**src/rtl/multicycle_control_unit_if.sv**
```systemverilog
// Control bus between the multicycle control unit and its datapath.
//   master : control unit side (receives opcode/mem_ready, drives controls)
//   slave  : datapath side (drives opcode/mem_ready, receives controls)
// Signals:
//   opcode       IR[31:26], stable from DECODE until the instruction ends
//   mem_ready    memory completes the current read/write this cycle
//   PCWrite .. PCSource   multicycle datapath control lines
//   state        current FSM state code (debug)
//   illegal_op   sticky undefined-opcode flag
//   instr_count  retired-instruction counter (wraps)
interface multicycle_control_unit_if #(
    parameter int OPCODE_W = 6,
    parameter int CNT_W    = 16
);
    logic [OPCODE_W-1:0] opcode;
    logic                mem_ready;
    logic                PCWrite;
    logic                PCWriteCond;
    logic                IorD;
    logic                MemRead;
    logic                MemWrite;
    logic                IRWrite;
    logic                MemToReg;
    logic                RegDst;
    logic                RegWrite;
    logic                ALUSrcA;
    logic [1:0]          ALUSrcB;
    logic [1:0]          ALUOp;
    logic [1:0]          PCSource;
    logic [3:0]          state;
    logic                illegal_op;
    logic [CNT_W-1:0]    instr_count;

    modport master (
        input  opcode, mem_ready,
        output PCWrite, PCWriteCond, IorD, MemRead, MemWrite, IRWrite,
               MemToReg, RegDst, RegWrite, ALUSrcA, ALUSrcB, ALUOp,
               PCSource, state, illegal_op, instr_count
    );

    modport slave (
        output opcode, mem_ready,
        input  PCWrite, PCWriteCond, IorD, MemRead, MemWrite, IRWrite,
               MemToReg, RegDst, RegWrite, ALUSrcA, ALUSrcB, ALUOp,
               PCSource, state, illegal_op, instr_count
    );
endinterface

```
**src/rtl/multicycle_control_unit.sv**
```systemverilog
// Multicycle MIPS-subset control unit: Moore FSM sequencing fetch, decode,
// execute, memory and writeback for R-type, lw, sw, beq, addi, andi, ori,
// xori, slti and j, with a memory ready handshake, a sticky illegal-opcode
// flag and a wrapping retired-instruction counter.
// Ports:
//   clk    rising-edge clock
//   rst_n  asynchronous active-low reset
//   bus    control bus (master modport): opcode/mem_ready in, control
//          lines, state code, illegal_op and instr_count out
module multicycle_control_unit #(
    parameter int OPCODE_W    = 6,
    parameter int MEM_WAIT_EN = 1,
    parameter int CNT_W       = 16
) (
    input  logic                      clk,
    input  logic                      rst_n,
    multicycle_control_unit_if.master bus
);

    localparam logic [OPCODE_W-1:0] OP_RTYPE = OPCODE_W'(6'b000000);
    localparam logic [OPCODE_W-1:0] OP_J     = OPCODE_W'(6'b000010);
    localparam logic [OPCODE_W-1:0] OP_BEQ   = OPCODE_W'(6'b000100);
    localparam logic [OPCODE_W-1:0] OP_ADDI  = OPCODE_W'(6'b001000);
    localparam logic [OPCODE_W-1:0] OP_SLTI  = OPCODE_W'(6'b001010);
    localparam logic [OPCODE_W-1:0] OP_ANDI  = OPCODE_W'(6'b001100);
    localparam logic [OPCODE_W-1:0] OP_ORI   = OPCODE_W'(6'b001101);
    localparam logic [OPCODE_W-1:0] OP_XORI  = OPCODE_W'(6'b001110);
    localparam logic [OPCODE_W-1:0] OP_LW    = OPCODE_W'(6'b100011);
    localparam logic [OPCODE_W-1:0] OP_SW    = OPCODE_W'(6'b101011);

    typedef enum logic [3:0] {
        FETCH  = 4'd0,
        DECODE = 4'd1,
        MEMADR = 4'd2,
        MEMRD  = 4'd3,
        MEMWB  = 4'd4,
        MEMWR  = 4'd5,
        EXEC   = 4'd6,
        ALUWB  = 4'd7,
        BRANCH = 4'd8,
        IEXEC  = 4'd9,
        IWB    = 4'd10,
        JUMP   = 4'd11
    } state_t;

    state_t           state_q, state_d;
    logic             illegal_q;
    logic [CNT_W-1:0] cnt_q;

    logic       ready;
    logic       illegal_set;
    logic       retire;
    logic       pcwrite, pcwritecond, iord, memread, memwrite, irwrite;
    logic       memtoreg, regdst, regwrite, alusrca;
    logic [1:0] alusrcb, aluop, pcsource;

    // With wait states disabled every memory access completes in one cycle.
    assign ready = (MEM_WAIT_EN != 0) ? bus.mem_ready : 1'b1;

    always_ff @(posedge clk or negedge rst_n) begin
        if (!rst_n) begin
            state_q   <= FETCH;
            illegal_q <= 1'b0;
            cnt_q     <= '0;
        end else begin
            state_q <= state_d;
            if (illegal_set) begin
                illegal_q <= 1'b1;
            end
            if (retire) begin
                cnt_q <= cnt_q + 1'b1;
            end
        end
    end

    always_comb begin
        state_d     = FETCH;
        illegal_set = 1'b0;
        retire      = 1'b0;
        pcwrite     = 1'b0;
        pcwritecond = 1'b0;
        iord        = 1'b0;
        memread     = 1'b0;
        memwrite    = 1'b0;
        irwrite     = 1'b0;
        memtoreg    = 1'b0;
        regdst      = 1'b0;
        regwrite    = 1'b0;
        alusrca     = 1'b0;
        alusrcb     = 2'b00;
        aluop       = 2'b00;
        pcsource    = 2'b00;

        case (state_q)
            FETCH: begin
                memread = 1'b1;
                alusrcb = 2'b01;
                irwrite = ready;
                pcwrite = ready;
                state_d = ready ? DECODE : FETCH;
            end
            DECODE: begin
                alusrcb = 2'b11;
                case (bus.opcode)
                    OP_LW, OP_SW:                              state_d = MEMADR;
                    OP_RTYPE:                                  state_d = EXEC;
                    OP_BEQ:                                    state_d = BRANCH;
                    OP_ADDI, OP_ANDI, OP_ORI, OP_XORI, OP_SLTI: state_d = IEXEC;
                    OP_J:                                      state_d = JUMP;
                    default: begin
                        state_d     = FETCH;
                        illegal_set = 1'b1;
                    end
                endcase
            end
            MEMADR: begin
                alusrca = 1'b1;
                alusrcb = 2'b10;
                state_d = (bus.opcode == OP_SW) ? MEMWR : MEMRD;
            end
            MEMRD: begin
                memread = 1'b1;
                iord    = 1'b1;
                state_d = ready ? MEMWB : MEMRD;
            end
            MEMWB: begin
                memtoreg = 1'b1;
                regwrite = 1'b1;
                retire   = 1'b1;
                state_d  = FETCH;
            end
            MEMWR: begin
                memwrite = 1'b1;
                iord     = 1'b1;
                retire   = ready;
                state_d  = ready ? FETCH : MEMWR;
            end
            EXEC: begin
                alusrca = 1'b1;
                aluop   = 2'b10;
                state_d = ALUWB;
            end
            ALUWB: begin
                regdst   = 1'b1;
                regwrite = 1'b1;
                retire   = 1'b1;
                state_d  = FETCH;
            end
            BRANCH: begin
                alusrca     = 1'b1;
                aluop       = 2'b01;
                pcwritecond = 1'b1;
                pcsource    = 2'b01;
                retire      = 1'b1;
                state_d     = FETCH;
            end
            IEXEC: begin
                alusrca = 1'b1;
                alusrcb = 2'b10;
                case (bus.opcode)
                    OP_ANDI, OP_ORI, OP_XORI: aluop = 2'b11;
                    OP_SLTI:                  aluop = 2'b10;
                    default:                  aluop = 2'b00;
                endcase
                state_d = IWB;
            end
            IWB: begin
                regwrite = 1'b1;
                retire   = 1'b1;
                state_d  = FETCH;
            end
            JUMP: begin
                pcwrite  = 1'b1;
                pcsource = 2'b10;
                retire   = 1'b1;
                state_d  = FETCH;
            end
            default: begin
                state_d = FETCH;
            end
        endcase
    end

    // Controls are gated by rst_n so an asserted reset kills any in-flight
    // write immediately rather than waiting for the state register to clear.
    assign bus.PCWrite     = rst_n & pcwrite;
    assign bus.PCWriteCond = rst_n & pcwritecond;
    assign bus.IorD        = rst_n & iord;
    assign bus.MemRead     = rst_n & memread;
    assign bus.MemWrite    = rst_n & memwrite;
    assign bus.IRWrite     = rst_n & irwrite;
    assign bus.MemToReg    = rst_n & memtoreg;
    assign bus.RegDst      = rst_n & regdst;
    assign bus.RegWrite    = rst_n & regwrite;
    assign bus.ALUSrcA     = rst_n & alusrca;
    assign bus.ALUSrcB     = rst_n ? alusrcb  : 2'b00;
    assign bus.ALUOp       = rst_n ? aluop    : 2'b00;
    assign bus.PCSource    = rst_n ? pcsource : 2'b00;
    assign bus.state       = state_q;
    assign bus.illegal_op  = illegal_q;
    assign bus.instr_count = cnt_q;

endmodule

```
**src/flat_wrapper.sv**
```systemverilog
// flat-port wrapper written by rule: the top's interface ports become plain ports
module multicycle_control_unit_flat 
#(
    parameter int OPCODE_W    = 6,
    parameter int MEM_WAIT_EN = 1,
    parameter int CNT_W       = 16
)
  (clk, rst_n, bus_opcode, bus_mem_ready, bus_PCWrite, bus_PCWriteCond, bus_IorD, bus_MemRead, bus_MemWrite, bus_IRWrite, bus_MemToReg, bus_RegDst, bus_RegWrite, bus_ALUSrcA, bus_ALUSrcB, bus_ALUOp, bus_PCSource, bus_state, bus_illegal_op, bus_instr_count);
  multicycle_control_unit_if #(.OPCODE_W(OPCODE_W), .CNT_W(CNT_W)) bus_i ();
  input  logic clk;
  input  logic rst_n;
  input wire logic [$bits(bus_i.opcode)-1:0] bus_opcode;
  input wire logic [$bits(bus_i.mem_ready)-1:0] bus_mem_ready;
  output wire logic [$bits(bus_i.PCWrite)-1:0] bus_PCWrite;
  output wire logic [$bits(bus_i.PCWriteCond)-1:0] bus_PCWriteCond;
  output wire logic [$bits(bus_i.IorD)-1:0] bus_IorD;
  output wire logic [$bits(bus_i.MemRead)-1:0] bus_MemRead;
  output wire logic [$bits(bus_i.MemWrite)-1:0] bus_MemWrite;
  output wire logic [$bits(bus_i.IRWrite)-1:0] bus_IRWrite;
  output wire logic [$bits(bus_i.MemToReg)-1:0] bus_MemToReg;
  output wire logic [$bits(bus_i.RegDst)-1:0] bus_RegDst;
  output wire logic [$bits(bus_i.RegWrite)-1:0] bus_RegWrite;
  output wire logic [$bits(bus_i.ALUSrcA)-1:0] bus_ALUSrcA;
  output wire logic [$bits(bus_i.ALUSrcB)-1:0] bus_ALUSrcB;
  output wire logic [$bits(bus_i.ALUOp)-1:0] bus_ALUOp;
  output wire logic [$bits(bus_i.PCSource)-1:0] bus_PCSource;
  output wire logic [$bits(bus_i.state)-1:0] bus_state;
  output wire logic [$bits(bus_i.illegal_op)-1:0] bus_illegal_op;
  output wire logic [$bits(bus_i.instr_count)-1:0] bus_instr_count;
  assign bus_i.opcode = bus_opcode;
  assign bus_i.mem_ready = bus_mem_ready;
  assign bus_PCWrite = bus_i.PCWrite;
  assign bus_PCWriteCond = bus_i.PCWriteCond;
  assign bus_IorD = bus_i.IorD;
  assign bus_MemRead = bus_i.MemRead;
  assign bus_MemWrite = bus_i.MemWrite;
  assign bus_IRWrite = bus_i.IRWrite;
  assign bus_MemToReg = bus_i.MemToReg;
  assign bus_RegDst = bus_i.RegDst;
  assign bus_RegWrite = bus_i.RegWrite;
  assign bus_ALUSrcA = bus_i.ALUSrcA;
  assign bus_ALUSrcB = bus_i.ALUSrcB;
  assign bus_ALUOp = bus_i.ALUOp;
  assign bus_PCSource = bus_i.PCSource;
  assign bus_state = bus_i.state;
  assign bus_illegal_op = bus_i.illegal_op;
  assign bus_instr_count = bus_i.instr_count;
  multicycle_control_unit #(.OPCODE_W(OPCODE_W), .MEM_WAIT_EN(MEM_WAIT_EN), .CNT_W(CNT_W)) u_core (.clk(clk), .rst_n(rst_n), .bus(bus_i));
endmodule
```
**config.mk**
```make
export PLATFORM = ihp-sg13g2
export DESIGN_NAME = multicycle_control_unit_flat
export DESIGN_NICKNAME = d
export VERILOG_FILES = /design/src/rtl/multicycle_control_unit_if.sv /design/src/rtl/multicycle_control_unit.sv /design/src/flat_wrapper.sv
export SDC_FILE = /design/constraint.sdc
export NUM_CORES = 1
export LEC_CHECK = 0
export ABC_CLOCK_PERIOD_IN_PS = 2200
export BUFFER_PORTS_ARGS = -buffer_cell sg13g2_buf_2
export CORE_UTILIZATION = 51
export DETAILED_ROUTE_END_ITERATION = 10
export PLACE_DENSITY_LB_ADDON = 0.15
export SLEW_MARGIN = 20
export SYNTH_ARGS = -nofsm -noshare
export SYNTH_HDL_FRONTEND = slang
export SYNTH_SLANG_ARGS = --single-unit
```
**constraint.sdc**
```tcl
create_clock -name clk -period 2.2 [get_ports clk]
set_clock_uncertainty 0.1 [all_clocks]
set_input_delay 0.11 -clock clk [delete_from_list [all_inputs] [get_ports clk]]
set_output_delay 0.11 -clock clk [all_outputs]
set_load 0.02 [all_outputs]
```
**ihp-sg13g2_excerpts/config.mk**
```make
# Excerpt of ihp-sg13g2/config.mk
# A value set with ?= is a default, which the design's own settings replace.
export DONT_USE_CELLS += \
sg13g2_lgcp_1 \
sg13g2_sighold \
sg13g2_slgcp_1 \
sg13g2_dfrbp_2
export CORE_MARGIN ?= 17.5
export PLACE_DENSITY ?= 0.65
export MIN_ROUTING_LAYER    ?= Metal2
export MAX_ROUTING_LAYER    ?= Metal5
```
**ihp-sg13g2_excerpts/tech.lef**
```lef
# Excerpt of ihp-sg13g2/lef/sg13g2_tech.lef
LAYER Metal2
  TYPE ROUTING ;
  DIRECTION VERTICAL ;
  PITCH 0.48 ;
  WIDTH 0.20 ;
END Metal2
LAYER Metal3
  TYPE ROUTING ;
  DIRECTION HORIZONTAL ;
  PITCH 0.42 ;
  WIDTH 0.20 ;
END Metal3
LAYER Metal4
  TYPE ROUTING ;
  DIRECTION VERTICAL ;
  PITCH 0.48 ;
  WIDTH 0.20 ;
END Metal4
LAYER Metal5
  TYPE ROUTING ;
  DIRECTION HORIZONTAL ;
  PITCH 0.42 ;
  WIDTH 0.20 ;
END Metal5
# Excerpt of ihp-sg13g2/lef/sg13g2_stdcell.lef
SITE CoreSite
  CLASS CORE ;
  SIZE 0.48 BY 3.78 ;
END CoreSite
```
**ihp-sg13g2_excerpts/setRC.tcl**
```tcl
# Excerpt of ihp-sg13g2/setRC.tcl
# kohm/um and pF/um, for estimates until the routed wires are extracted.
set_layer_rc -layer Metal2 -resistance 2.53519E-03 -capacitance 1.69121E-04
set_layer_rc -layer Metal3 -resistance 1.54329E-03 -capacitance 1.82832E-04
set_layer_rc -layer Metal4 -resistance 6.31424E-04 -capacitance 1.66454E-04
set_layer_rc -layer Metal5 -resistance 6.84051E-04 -capacitance 8.57431E-05
set_wire_rc -signal -resistance 2.07259E-03 -capacitance 1.73072E-04
set_wire_rc -clock -resistance 2.48603E-03 -capacitance 1.44812E-04
```
**ihp-sg13g2_excerpts/cells.lib**
```liberty
/* Excerpt of the cell library that the flow read, with its values unchanged. It holds, for a
   selection of cell families, the type with the most instances after synthesis (run 1). Some cells
   of the worst setup path after synthesis (run 1) are included. Delay tables are given for some
   arcs of that path, cut to the rows and columns near its slews and loads. Further tables are
   examples, with their first few index points only. Everything else is left out. */
/* ihp-sg13g2/lib/sg13g2_stdcell_typ_1p20V_25C.lib */
library (sg13g2_stdcell_typ_1p20V_25C) {
  delay_model : table_lookup;
  capacitive_load_unit (1,pf);
  leakage_power_unit : "1pW";
  time_unit : "1ns";
  voltage_unit : "1V";
  nom_temperature : 25;
  nom_voltage : 1.2;
  operating_conditions (sg13g2_stdcell_typ_1p20V_25C) {
    process : 1;
    temperature : 25;
    voltage : 1.2;
  }
  power_lut_template (POWER_7x7ds1) {
    variable_1 : input_transition_time;
    variable_2 : total_output_net_capacitance;
  }
  lu_table_template (TIMING_DELAY_7x7ds1) {
    variable_1 : input_net_transition;
    variable_2 : total_output_net_capacitance;
  }
  power_lut_template (passive_POWER_7x1ds1) {
    variable_1 : input_transition_time;
  }
  cell (sg13g2_dfrbpq_1) {
    area : 48.9888;
    cell_leakage_power : 510.516;
    pin (Q) {
      direction : "output";
      function : "IQ";
      max_capacitance : 0.3;
      timing () {
        related_pin : "CLK";
        timing_sense : non_unate;
        timing_type : rising_edge;
        cell_fall (TIMING_DELAY_7x7ds1) {
          index_1 ("0.0186, 0.0966");
          index_2 ("0.039, 0.0648");
          values ( \
            "0.243731, 0.300859", \
            "0.281603, 0.338701" \
          );
        }
      }
    }
    pin (CLK) {
      direction : "input";
      capacitance : 0.00276968;
      internal_power () {
        rise_power (passive_POWER_7x1ds1) {
          index_1 ("0.0186, 0.0966");
          values ( \
            "0.0110468, 0.0106605" \
          );
        }
      }
    }
    pin (D) {
      direction : "input";
      capacitance : 0.00141962;
    }
    pin (RESET_B) {
      direction : "input";
      capacitance : 0.00508666;
    }
    ff (IQ,IQN) {
      clear : "RESET_B'";
      clocked_on : "CLK";
      next_state : "D";
    }
  }
  cell (sg13g2_nand2_1) {
    area : 7.2576;
    cell_leakage_power : 81.2456;
    pin (Y) {
      direction : "output";
      function : "!(A*B)";
      max_capacitance : 0.3;
      timing () {
        related_pin : "A";
        timing_sense : negative_unate;
        timing_type : combinational;
        cell_fall (TIMING_DELAY_7x7ds1) {
          index_1 ("0.0186, 0.0966, 0.174, 0.3294");
          index_2 ("0.001, 0.0234, 0.039");
          values ( \
            "0.0301493, 0.124142, 0.187883", \
            "0.0529312, 0.165599, 0.230177", \
            "0.0657727, 0.201198, 0.27019", \
            "0.083334, 0.257155, 0.338092" \
          );
        }
      }
    }
    pin (A) {
      direction : "input";
      capacitance : 0.00288593;
    }
    pin (B) {
      direction : "input";
      capacitance : 0.00297812;
    }
  }
  cell (sg13g2_nor2_1) {
    area : 7.2576;
    cell_leakage_power : 82.9235;
    pin (Y) {
      direction : "output";
      function : "!(A+B)";
      max_capacitance : 0.3;
    }
    pin (A) {
      direction : "input";
      capacitance : 0.00304068;
    }
    pin (B) {
      direction : "input";
      capacitance : 0.00291906;
    }
  }
  cell (sg13g2_nor4_1) {
    area : 10.8864;
    pin (Y) {
      direction : "output";
      function : "!(A+B+C+D)";
      max_capacitance : 0.3;
      timing () {
        related_pin : "C";
        timing_sense : negative_unate;
        timing_type : combinational;
        cell_rise (TIMING_DELAY_7x7ds1) {
          index_1 ("0.0966, 0.174");
          index_2 ("0.001, 0.0234");
          values ( \
            "0.121566, 0.390387", \
            "0.138547, 0.414868" \
          );
        }
      }
    }
    pin (A) {
      direction : "input";
      capacitance : 0.00298675;
    }
    pin (B) {
      direction : "input";
      capacitance : 0.003003;
    }
    pin (C) {
      direction : "input";
      capacitance : 0.00297233;
    }
    pin (D) {
      direction : "input";
      capacitance : 0.00283259;
    }
  }
  cell (sg13g2_o21ai_1) {
    area : 9.072;
    cell_leakage_power : 126.64;
    pin (Y) {
      direction : "output";
      function : "!((A1+A2)*B1)";
      max_capacitance : 0.3;
    }
    pin (A1) {
      direction : "input";
      capacitance : 0.00337155;
    }
    pin (A2) {
      direction : "input";
      capacitance : 0.0033406;
    }
    pin (B1) {
      direction : "input";
      capacitance : 0.00320963;
    }
  }
  cell (sg13g2_or2_1) {
    area : 9.072;
    pin (X) {
      direction : "output";
      function : "(A+B)";
      max_capacitance : 0.3;
      timing () {
        related_pin : "A";
        timing_sense : positive_unate;
        timing_type : combinational;
        cell_rise (TIMING_DELAY_7x7ds1) {
          index_1 ("0.174, 0.3294, 0.6408");
          index_2 ("0.001, 0.0234, 0.039");
          values ( \
            "0.117497, 0.184864, 0.228309", \
            "0.152188, 0.221451, 0.264793", \
            "0.198737, 0.275622, 0.318411" \
          );
        }
      }
    }
    pin (A) {
      direction : "input";
      capacitance : 0.00246875;
    }
    pin (B) {
      direction : "input";
      capacitance : 0.00229712;
    }
  }
  cell (sg13g2_xnor2_1) {
    area : 14.5152;
    cell_leakage_power : 194.767;
    pin (Y) {
      direction : "output";
      function : "!(A^B)";
      max_capacitance : 0.3;
      internal_power () {
        related_pin : "B";
        rise_power (POWER_7x7ds1) {
          index_1 ("0.0186, 0.0966");
          index_2 ("0.001, 0.0234");
          values ( \
            "0.00795466, 0.0079216", \
            "0.00761747, 0.00777512" \
          );
        }
      }
    }
    pin (A) {
      direction : "input";
      capacitance : 0.00562179;
    }
    pin (B) {
      direction : "input";
      capacitance : 0.00508831;
    }
  }
}
```
-- Use of the excerpt's cells after synthesis (run 1)
- instances and area (cell type ; count ; area (um2)):
    dfrbpq_1 ; 21 ; 1028.8
    nand2_1 ; 16 ; 116.1
    xnor2_1 ; 15 ; 217.7
    o21ai_1 ; 10 ; 90.7
    nor2_1 ; 10 ; 72.6
    nor4_1 ; 4 ; 43.5
    or2_1 ; 1 ; 9.1
    types not in the excerpt (24) ; 73 ; 745.6
    all cells ; 150 ; 2324.1

-- Worst setup path after synthesis (run 1), arc by arc
OpenSTA, ideal clock, no wires.
- path kind: reg-to-output
- launch clock arrival: 0.0000 ns
- arc by arc (cell type ; pins ; transitions ; slew at the input (ns) ; load (pF) ; arc delay (ns)):
    dfrbpq_1 ; CLK to Q ; rise to fall ; 0.0000 ; 0.0455 ; 0.2491
    inv_1 ; A to Y ; fall to rise ; 0.1445 ; 0.0180 ; 0.1233
    nand2_1 ; A to Y ; rise to fall ; 0.1008 ; 0.0142 ; 0.1206
    nor4_1 ; C to Y ; fall to rise ; 0.1011 ; 0.0225 ; 0.3805
    or2_1 ; A to X ; rise to rise ; 0.4277 ; 0.0200 ; 0.2277
- arrival time: 1.1012 ns
- data required time: 1.9900 ns
- slack: 0.8888 ns

==> results of run 1 <==
==> metrics by stage <==
stage	utilization	worst slack (ns)	std cells	area, um2	hold slack (ns)
global route	0.648	0.525	207	2800	0.0228
floorplan	-	0.889	150	2320	0.107
finish	0.648	0.643	207	2800	0.0528
global placement	0.634	0.923	199	2740	0.171
CTS	0.648	0.657	207	2800	0.0454
detailed placement	0.634	0.828	199	2740	0.174
==> layout make-up <==
type                            instances  area, um2  area share
Multi-Input combinational cell        116       1190       0.424
Sequential cell                        21       1030       0.368
Timing Repair Buffer                   56        488       0.174
Clock buffer                            5       45.4      0.0162
Inverter                                6       32.7      0.0117
Clock inverter                          3       16.3     0.00584
==> cells by family after synthesis <==
family	Yosys count	synth area share
buf+inv	13	0.0468
xor+xnor	17	0.106
compound gates	23	0.0991
flops	21	0.443
simple gates	75	0.297
mux	1	0.00781
==> sequential cells by signal, indices dropped and copies added, names as in the netlist <==
signal and flops:
u_core.bus.state 4, u_core.bus.instr_count 16, u_core.bus.illegal_op 1
==> synth_stat cells, types with 2 or more instances <==
library cell,n,area (um2)
and3_1,2,25.4
a21oi_1,6,54.4
nand2b_1,5,45.4
nor2_1,10,72.6
xnor2_1,15,218
nor2b_1,8,72.6
and2_1,3,27.2
nand3_1,6,54.4
buf_1,4,29.0
or4_1,2,29.0
nor4_1,4,43.5
nor3_1,7,63.5
o21ai_1,10,90.7
inv_1,6,32.7
xor2_1,2,29.0
dfrbpq_1,21,1030
a22oi_1,4,43.4
nand2_1,16,116
nand4_1,7,76.2
==> power by group <==
| group | switching, uW | internal, uW | total, uW |
|---|---|---|---|
| sequential | 66.2 | 626 | 692 |
| combinational | 299 | 200 | 499 |
| clock | 78.9 | 49.5 | 128 |
==> worst max path at each step <==
stage / startpoint / end / slack, ns
after floorplan: u_core.bus.state[2]$_DFF_PN0_ / bus_PCWrite / 0.89
after global placement: u_core.bus.state[2]$_DFF_PN0_ / u_core.bus.instr_count[7]$_DFFE_PN0P_ / 0.92
after detailed placement: u_core.bus.state[2]$_DFF_PN0_ / u_core.bus.instr_count[10]$_DFFE_PN0P_ / 0.83
after CTS: u_core.bus.state[2]$_DFF_PN0_ / bus_PCWrite / 0.66
after global routing: u_core.bus.state[2]$_DFF_PN0_ / bus_PCWrite / 0.53
final: u_core.bus.state[2]$_DFF_PN0_ / bus_PCWrite / 0.64
==> layer usage <==
layer   global-route usage  part of all wire  up-vias
Metal1                   -                 -      646
Metal2               0.185              0.57      533
Metal3              0.0915              0.40       40
Metal4                   0             0.036        0
Metal5                   0                 0        -
==> results.txt, run 1 <==
outcome: finished, final reports clean
Synth cell types: 31
cell chain of the critical path: buf_1, inv_1, nand2_1, nor4_1, or2_1, buf_2
Total GRT Usage: 0.0659
# port buffers: 45
Syn Nets: 159
Metal3 routed WL: 1900 um
drt total wl: 4780 um
Die Y: 103 um
most common cell after layout, fill and taps aside: buf_2
pwr dens: 472 mW/mm2
Metal4 wire length: 170 um
share of post-route cells with drive strength above 1: 0.256
critical path's largest stage delay: 0.26 ns
Setup CP Type: reg2out
min cycle time layout: 1.56 ns
Metal2 WL: 2720 um
Largest delay share family, worst path: simple AND/OR/NAND/NOR gates
number of remaining DRC errors: 0
initial core utilization: 0.538
R2R Path End: u_core.bus.instr_count[7]$_DFFE_PN0P_
max_cap viols: 0
CTS buffer count: 5
Wirelength per Cell: 23.1 um
worst-skew pair later-pin latency: 0.19 ns
top_reg_cell synth: dfrbpq_1
H-tree Lvls: 2
clk root buf: buf_2
number of synthesized register bits: 21
area growth from synthesis to layout: 20.4%
Post-CTS Hold Buffers: 0
worst-case headroom to the max-slew limit: 0.861
flop2flop setup slack: 0.81 ns
unrepaired setup endpoints after global routing: false
worst r2r src: u_core.bus.state[2]$_DFF_PN0_
Max IR drop VDD: 3.74 mV
post-synthesis sequential area ratio: 0.443
Critical path buffers and inverters: 3
setup total negative slack: 0 ns
die area: 0.0105 mm2
vias: 1219
max-fanout violation count: 0
Syn Area/Cell: 15.5 um2
commonest non-fill, non-tap cells in the layout: buf_2 (50), dfrbpq_1 (21), nand2_1 (16)
fmax: 642 MHz
worst reg2reg path depth: 7
Req. time, crit path: 1.99 ns
Antenna diodes: 0
CTS sink cnt: 21
vias in the first global route: 1185
1st-iter DRT viols: 145
Crit path depth: 6
GRT Residual Overflow: 0
hold crit path type: in2async
Final Power: 1320 uW
antenna violations before repair: 0
Final HPWL DP: 3900 um
worst-path fanout max: 8
period utilisation layout: 0.708
CTS tree: done
RD Place Congestion: 0.514
Gates resized, CTS repair: 0
Core Footprint: 0.00432 mm2
largest net degree at the start of global routing: 9
Reg clk slew, reported paths: 0.07 ns
worst-margin pin slew: 0.348 ns
Pleak: 0.107 uW
postcts setup bufs: 0
post-route ant nets: 0
fin. max-slew vios: 0
Crit-path slowest cell: nor4_1
fillers: 235
Final setup viols: 0
Ports: 46
Mapped Area: 0.00232 mm2
Worst EP arrival: 1.35 ns
Syn Inst Count: 150
TritonRoute pass-1 iters: 4
Vias/cell: 5.89
global-route wire length before repair: 7620 um
CP startpoint kind: flip-flop
Longest Clk Path Bufs: 2
Final Hold Vio Count: 0
Die W: 103 um
n_taps: 0
Core Rows: 17
fin nets: 215
kind of end point of the critical path: output port
Synth warnings: 1
(Power assumes the default switching activity.)
==> inputs of run 2 (changes only) <==
--- a/config.mk
+++ b/config.mk
@@ -5,9 +5,10 @@
 export SDC_FILE = /design/constraint.sdc
 export NUM_CORES = 1
 export LEC_CHECK = 0
-export ABC_CLOCK_PERIOD_IN_PS = 2200
+export ABC_AREA = 1
+export ABC_CLOCK_PERIOD_IN_PS = 1400
 export BUFFER_PORTS_ARGS = -buffer_cell sg13g2_buf_2
-export CORE_UTILIZATION = 51
+export CORE_UTILIZATION = 46
 export DETAILED_ROUTE_END_ITERATION = 10
 export PLACE_DENSITY_LB_ADDON = 0.15
 export SLEW_MARGIN = 20
==> constraint.sdc (replaced) <==
create_clock -name clk -period 1.4 [get_ports clk]
set_clock_uncertainty 0.1 [all_clocks]
set_input_delay 0.07 -clock clk [delete_from_list [all_inputs] [get_ports clk]]
set_output_delay 0.07 -clock clk [all_outputs]
set_load 0.02 [all_outputs]
==> results.txt, run 2 <==
Vias/cell: 5.42
max_cap viols: 0
n_taps: 0
Req. time, crit path: 1.37 ns
Longest Clk Path Bufs: 2
dominant cell by count in the synthesized netlist: nor2_1
die area: 0.0110 mm2
TritonRoute pass-1 iters: 4
min cycle time layout: 1.36 ns
Final Hold Vio Count: 0
fmax: 735 MHz
hold crit path type: in2async
share of post-route cells with drive strength above 1: 0.296
CTS buffer count: 5
Pleak: 0.124 uW
Core Rows: 18
share of total power in the clock network: 0.144
Synth area leader: dfrbpq_1
Syn Nets: 168
worst r2r src: u_core.bus.state[1]$_DFF_PN0_
vias: 1301
Finished Cell Area: 0.00299 mm2
worst reg2reg path depth: 9
outcome: finished, final reports clean
Reg clk slew, reported paths: 0.05 ns
H-tree Lvls: 2
switching pwr: 583 uW
Final setup viols: 0
1st-iter DRT viols: 107
CTS sink cnt: 21
Layout Cells excl Fill: 240
Core Footprint: 0.00474 mm2
worst-case headroom to the max-slew limit: 0.909
Final HPWL DP: 4030 um
Worst EP arrival: 1.33 ns
Int Pwr: 1340 uW
Metal2 WL: 3020 um
Total GRT Usage: 0.0644
worst-margin pin slew: 0.228 ns
area growth from synthesis to layout: 32.3%
worst-skew pair later-pin latency: 0.19 ns
period utilisation layout: 0.972
antenna violations before repair: 0
synth top area cells: dfrbpq_1 (46%), nor2_1 (7.1%), xnor2_1 (6.4%), nand2_1 (5.5%), a21oi_1 (5.2%)
post-synth top area share: 0.455
Syn Area/Cell: 14.2 um2
Seq pwr share: 0.525
fin. max-slew vios: 0
# port buffers: 45
clk root buf: buf_4
Die Y: 105 um
Metal3 routed WL: 2020 um
Mapped Area: 0.00226 mm2
Synth warnings: 1
vias in the first global route: 1253
worst-path fanout max: 7
post-placement cell count: 212
Switching Fraction: 0.304
pwr dens: 642 mW/mm2
post-route ant nets: 0
top post-synthesis cells by count: nor2_1 (22), dfrbpq_1 (21), inv_1 (19)
Die W: 105 um
number of synthesized register bits: 21
fin nets: 248
drt total wl: 5210 um
Syn Inst Count: 159
worst hold slack: 0.00978 ns
top_reg_cell synth: dfrbpq_1
CTS tree: done
Antenna diodes: 0
Wirelength per Cell: 21.7 um
kind of end point of the critical path: flip-flop
final core occ: 0.631
RD Place Congestion: 0.480
fillers: 263
Metal4 wire length: 168 um
Ports: 46
critical path startpoint: u_core.bus.state[1]$_DFF_PN0_
max reg flops: 16
DP Area: 0.00273 mm2
most common cell after layout, fill and taps aside: buf_2
initial core utilization: 0.477
commonest non-fill, non-tap cells in the layout: buf_2 (45), buf_1 (28), inv_1 (22)
flop2flop setup slack: 0.04 ns
global-route wire length before repair: 7770 um
power share of the combinational group: 0.331
max-fanout violation count: 0
Max IR drop VDD: 3.47 mV
R2R Path End: u_core.bus.instr_count[15]$_DFFE_PN0P_
GRT Residual Overflow: 0
CP startpoint kind: flip-flop
post-synthesis sequential area ratio: 0.455
Setup CP Type: reg2reg
setup total negative slack: 0 ns
unrepaired setup endpoints after global routing: true
largest net degree at the start of global routing: 8
Synth cell types: 24
number of remaining DRC errors: 0
==> run 2: cells by family after synthesis <==
group           after synthesis  share of synthesized area
flops                        21                      0.455
buf+inv                      25                     0.0699
xor+xnor                     14                     0.0900
compound gates               19                     0.0787
simple gates                 80                      0.306
==> run 2: final cells by class <==
type,instances,area [um2],area share
Clock inverter,3,16.3,0.00546
Sequential cell,21,1040,0.348
Multi-Input combinational cell,113,1080,0.361
Inverter,23,140,0.0468
Clock buffer,5,72.6,0.0243
Timing Repair Buffer,75,640,0.214
==> run 2: metal layers <==
metal   share of wire  global-route usage  up-vias
Metal5              0                   0        -
Metal4          0.032                   0        0
Metal3           0.39              0.0949       28
Metal2           0.58               0.173      582
Metal1              -                   -      691
==> run 2: what timing repair did <==
action / in CTS / in global routing
setup buffers: 0 / 20
endpoints found under the setup margin: 0 / 9
hold buffers: 0 / 0
resized for setup: 0 / 5
==> run 2: metrics by stage <==
stage,worst slack (ns),total power (uW)
2_1_floorplan,0.0155,1350
3_3_place_gp,0.0699,1550
3_5_place_dp,0.0406,1570
4_1_cts,0.0191,1840
5_1_grt,-0.0641,2030
6_report,0.0386,1920
==> run 2: worst max-delay path: stages, from the launching register on <==
cell and delay (ns):
dfrbpq_2 0.23, inv_2 0.06, nand2_2 0.08, nor2_1 0.07
nor2_1 0.06, nand3_1 0.06, nand4_1 0.15, nor3_2 0.15
nand4_1 0.17, xnor2_1 0.12
==> run 2: worst max-delay path by stage <==
| stage | endpoint | slack (ns) | cells past startpoint |
|---|---|---|---|
| 2_1_floorplan | u_core.bus.instr_count[15]$_DFFE_PN0P_ | 0.02 | 10 |
| 3_3_place_gp | u_core.bus.instr_count[5]$_DFFE_PN0P_ | 0.07 | 9 |
| 3_5_place_dp | u_core.bus.instr_count[15]$_DFFE_PN0P_ | 0.04 | 8 |
| 4_1_cts | u_core.bus.instr_count[15]$_DFFE_PN0P_ | 0.02 | 8 |
| 5_1_grt | u_core.bus.instr_count[15]$_DFFE_PN0P_ | -0.06 | 9 |
| 6_report | u_core.bus.instr_count[15]$_DFFE_PN0P_ | 0.04 | 9 |
==> run 2: power groups by stage <==
| stage | clock network (uW) | logic (uW) | registers (uW) |
|---|---|---|---|
| after floorplan | 0 | 268 | 1080 |
| after global placement | 0 | 545 | 1010 |
| after detailed placement | 0 | 556 | 1010 |
| after CTS | 282 | 559 | 1000 |
| after global routing | 307 | 702 | 1020 |
| final | 276 | 636 | 1010 |
==> inputs of run 3 (changes only) <==
--- a/config.mk
+++ b/config.mk
@@ -8,10 +8,13 @@
 export ABC_AREA = 1
 export ABC_CLOCK_PERIOD_IN_PS = 1400
 export BUFFER_PORTS_ARGS = -buffer_cell sg13g2_buf_2
+export CAP_MARGIN = 20
 export CORE_UTILIZATION = 46
 export DETAILED_ROUTE_END_ITERATION = 10
+export HOLD_SLACK_MARGIN = 0.12
 export PLACE_DENSITY_LB_ADDON = 0.15
 export SLEW_MARGIN = 20
 export SYNTH_ARGS = -nofsm -noshare
 export SYNTH_HDL_FRONTEND = slang
 export SYNTH_SLANG_ARGS = --single-unit
+export TNS_END_PERCENT = 5
==> results.txt, run 3 (synthesis results as in run 2) <==
outcome: complete, but fails checks
failing checks: negative setup slack
fin nets: 261
Core Footprint: 0.00474 mm2
Antenna diodes: 0
TritonRoute pass-1 iters: 4
Ports: 46
Final setup viols: 1
Max IR drop VDD: 3.49 mV
GRT Residual Overflow: 0
worst hold slack: 0.152 ns
final core occ: 0.670
post-route ant nets: 0
min cycle time layout: 1.40 ns
H-tree Lvls: 2
Pleak: 0.118 uW
vias in the first global route: 1294
critical path startpoint: u_core.bus.state[0]$_DFF_PN0_
Total GRT Usage: 0.0661
most common cell after layout, fill and taps aside: buf_2
max_cap viols: 0
final worst-path setup slack: -0.00343 ns
clk root buf: buf_4
# port buffers: 45
unrepaired setup endpoints after global routing: true
pre-CTS WS: 0.0406 ns
share of post-route cells with drive strength above 1: 0.292
die area: 0.0110 mm2
period utilisation layout: 1.00
Core Rows: 18
Worst EP arrival: 1.38 ns
fmax: 713 MHz
area growth from synthesis to layout: 40.6%
R2R Path End: u_core.bus.state[2]$_DFF_PN0_
CTS buffer count: 5
global-route wire length before repair: 8010 um
max-fanout violation count: 0
Die Y: 105 um
Wirelength per Cell: 21.1 um
Longest Clk Path Bufs: 2
fillers: 244
worst r2r src: u_core.bus.state[0]$_DFF_PN0_
pwr dens: 621 mW/mm2
vias: 1362
antenna violations before repair: 0
1st-iter DRT viols: 150
flop2flop setup slack: -0.003 ns
number of remaining DRC errors: 0
hold crit path type: in2reg
commonest non-fill, non-tap cells in the layout: buf_2 (46), buf_1 (32), inv_1 (21)
initial core utilization: 0.477
Final HPWL DP: 4030 um
worst-margin pin slew: 0.196 ns
crit path to: u_core.bus.state[2]$_DFF_PN0_
worst reg2reg path depth: 7
fin. max-slew vios: 0
CP startpoint kind: flip-flop
CTS sink cnt: 21
largest net degree at the start of global routing: 8
max reg flops: 16
Setup CP Type: reg2reg
drt total wl: 5350 um
kind of end point of the critical path: flip-flop
DP Area: 0.00273 mm2
Die W: 105 um
Reg clk slew, reported paths: 0.05 ns
CTS tree: done
n_taps: 0
worst-case headroom to the max-slew limit: 0.922
Vias/cell: 5.38
Final Hold Vio Count: 0
Finished Cell Area: 0.00318 mm2
Req. time, crit path: 1.38 ns
RD Place Congestion: 0.480
worst-path fanout max: 4
worst-skew pair later-pin latency: 0.19 ns
-- run 3: where the power goes --
part / switching (uW) / internal [uW]
clock network: 140 / 138
registers: 57.3 / 946
logic: 406 / 284
-- run 3: how the worst min path moves through the flow --
stage	start	end	slack (ns)	depth (start not counted)
4_1_cts	bus_opcode[2]	u_core.bus.state[3]$_DFF_PN0_	0.13	5
3_3_place_gp	u_core.bus.instr_count[15]$_DFFE_PN0P_	u_core.bus.instr_count[15]$_DFFE_PN0P_	0.18	1
2_1_floorplan	rst_n	u_core.bus.illegal_op$_DFFE_PN0P_	0.07	0
3_5_place_dp	u_core.bus.illegal_op$_DFFE_PN0P_	u_core.bus.illegal_op$_DFFE_PN0P_	0.18	1
6_report	bus_opcode[2]	u_core.bus.state[3]$_DFF_PN0_	0.15	5
5_1_grt	u_core.bus.instr_count[15]$_DFFE_PN0P_	u_core.bus.instr_count[15]$_DFFE_PN0P_	0.20	1
-- run 3: per-stage QoR --
stage | power [uW] | TNS (ns) | cells
after floorplan | 1350 | 0 | 159
after global placement | 1550 | 0 | 212
after detailed placement | 1570 | 0 | 212
after CTS | 1870 | 0 | 229
after global routing | 2070 | -0.366 | 253
final | 1970 | -0.00343 | 253
-- run 3: routing by layer --
metal / vias to the layer above / wire [um] / GRT usage
Metal3: 36 / 2060 / 0.0959
Metal2: 608 / 3050 / 0.179
Metal4: 0 / 238 / 0
Metal5: - / 0 / 0
Metal1: 718 / - / -
-- run 3: layout make-up --
type                            instances  area, um2  share of cell area
Inverter                               23        142              0.0446
Clock buffer                            5       72.6              0.0229
Timing Repair Buffer                   88        811               0.255
Multi-Input combinational cell        113       1100               0.346
Sequential cell                        21       1040               0.326
Clock inverter                          3       16.3             0.00514
-- run 3: repair_timing --
action	4_1_cts	5_1_grt
setup buffers	0	24
hold buffers	9	0
setup endpoints to repair	0	14
hold endpoints to repair	5	0
gates resized for setup	0	8
-- run 3: worst max-delay path, stage by stage (launching register included) --
cell and delay [ns]:
dfrbpq_2 0.22, buf_1 0.08, nor2_1 0.12, inv_1 0.09, nor2_1 0.15, nand3_1 0.11
nand3_1 0.06, dlygate4sd3_1 0.37
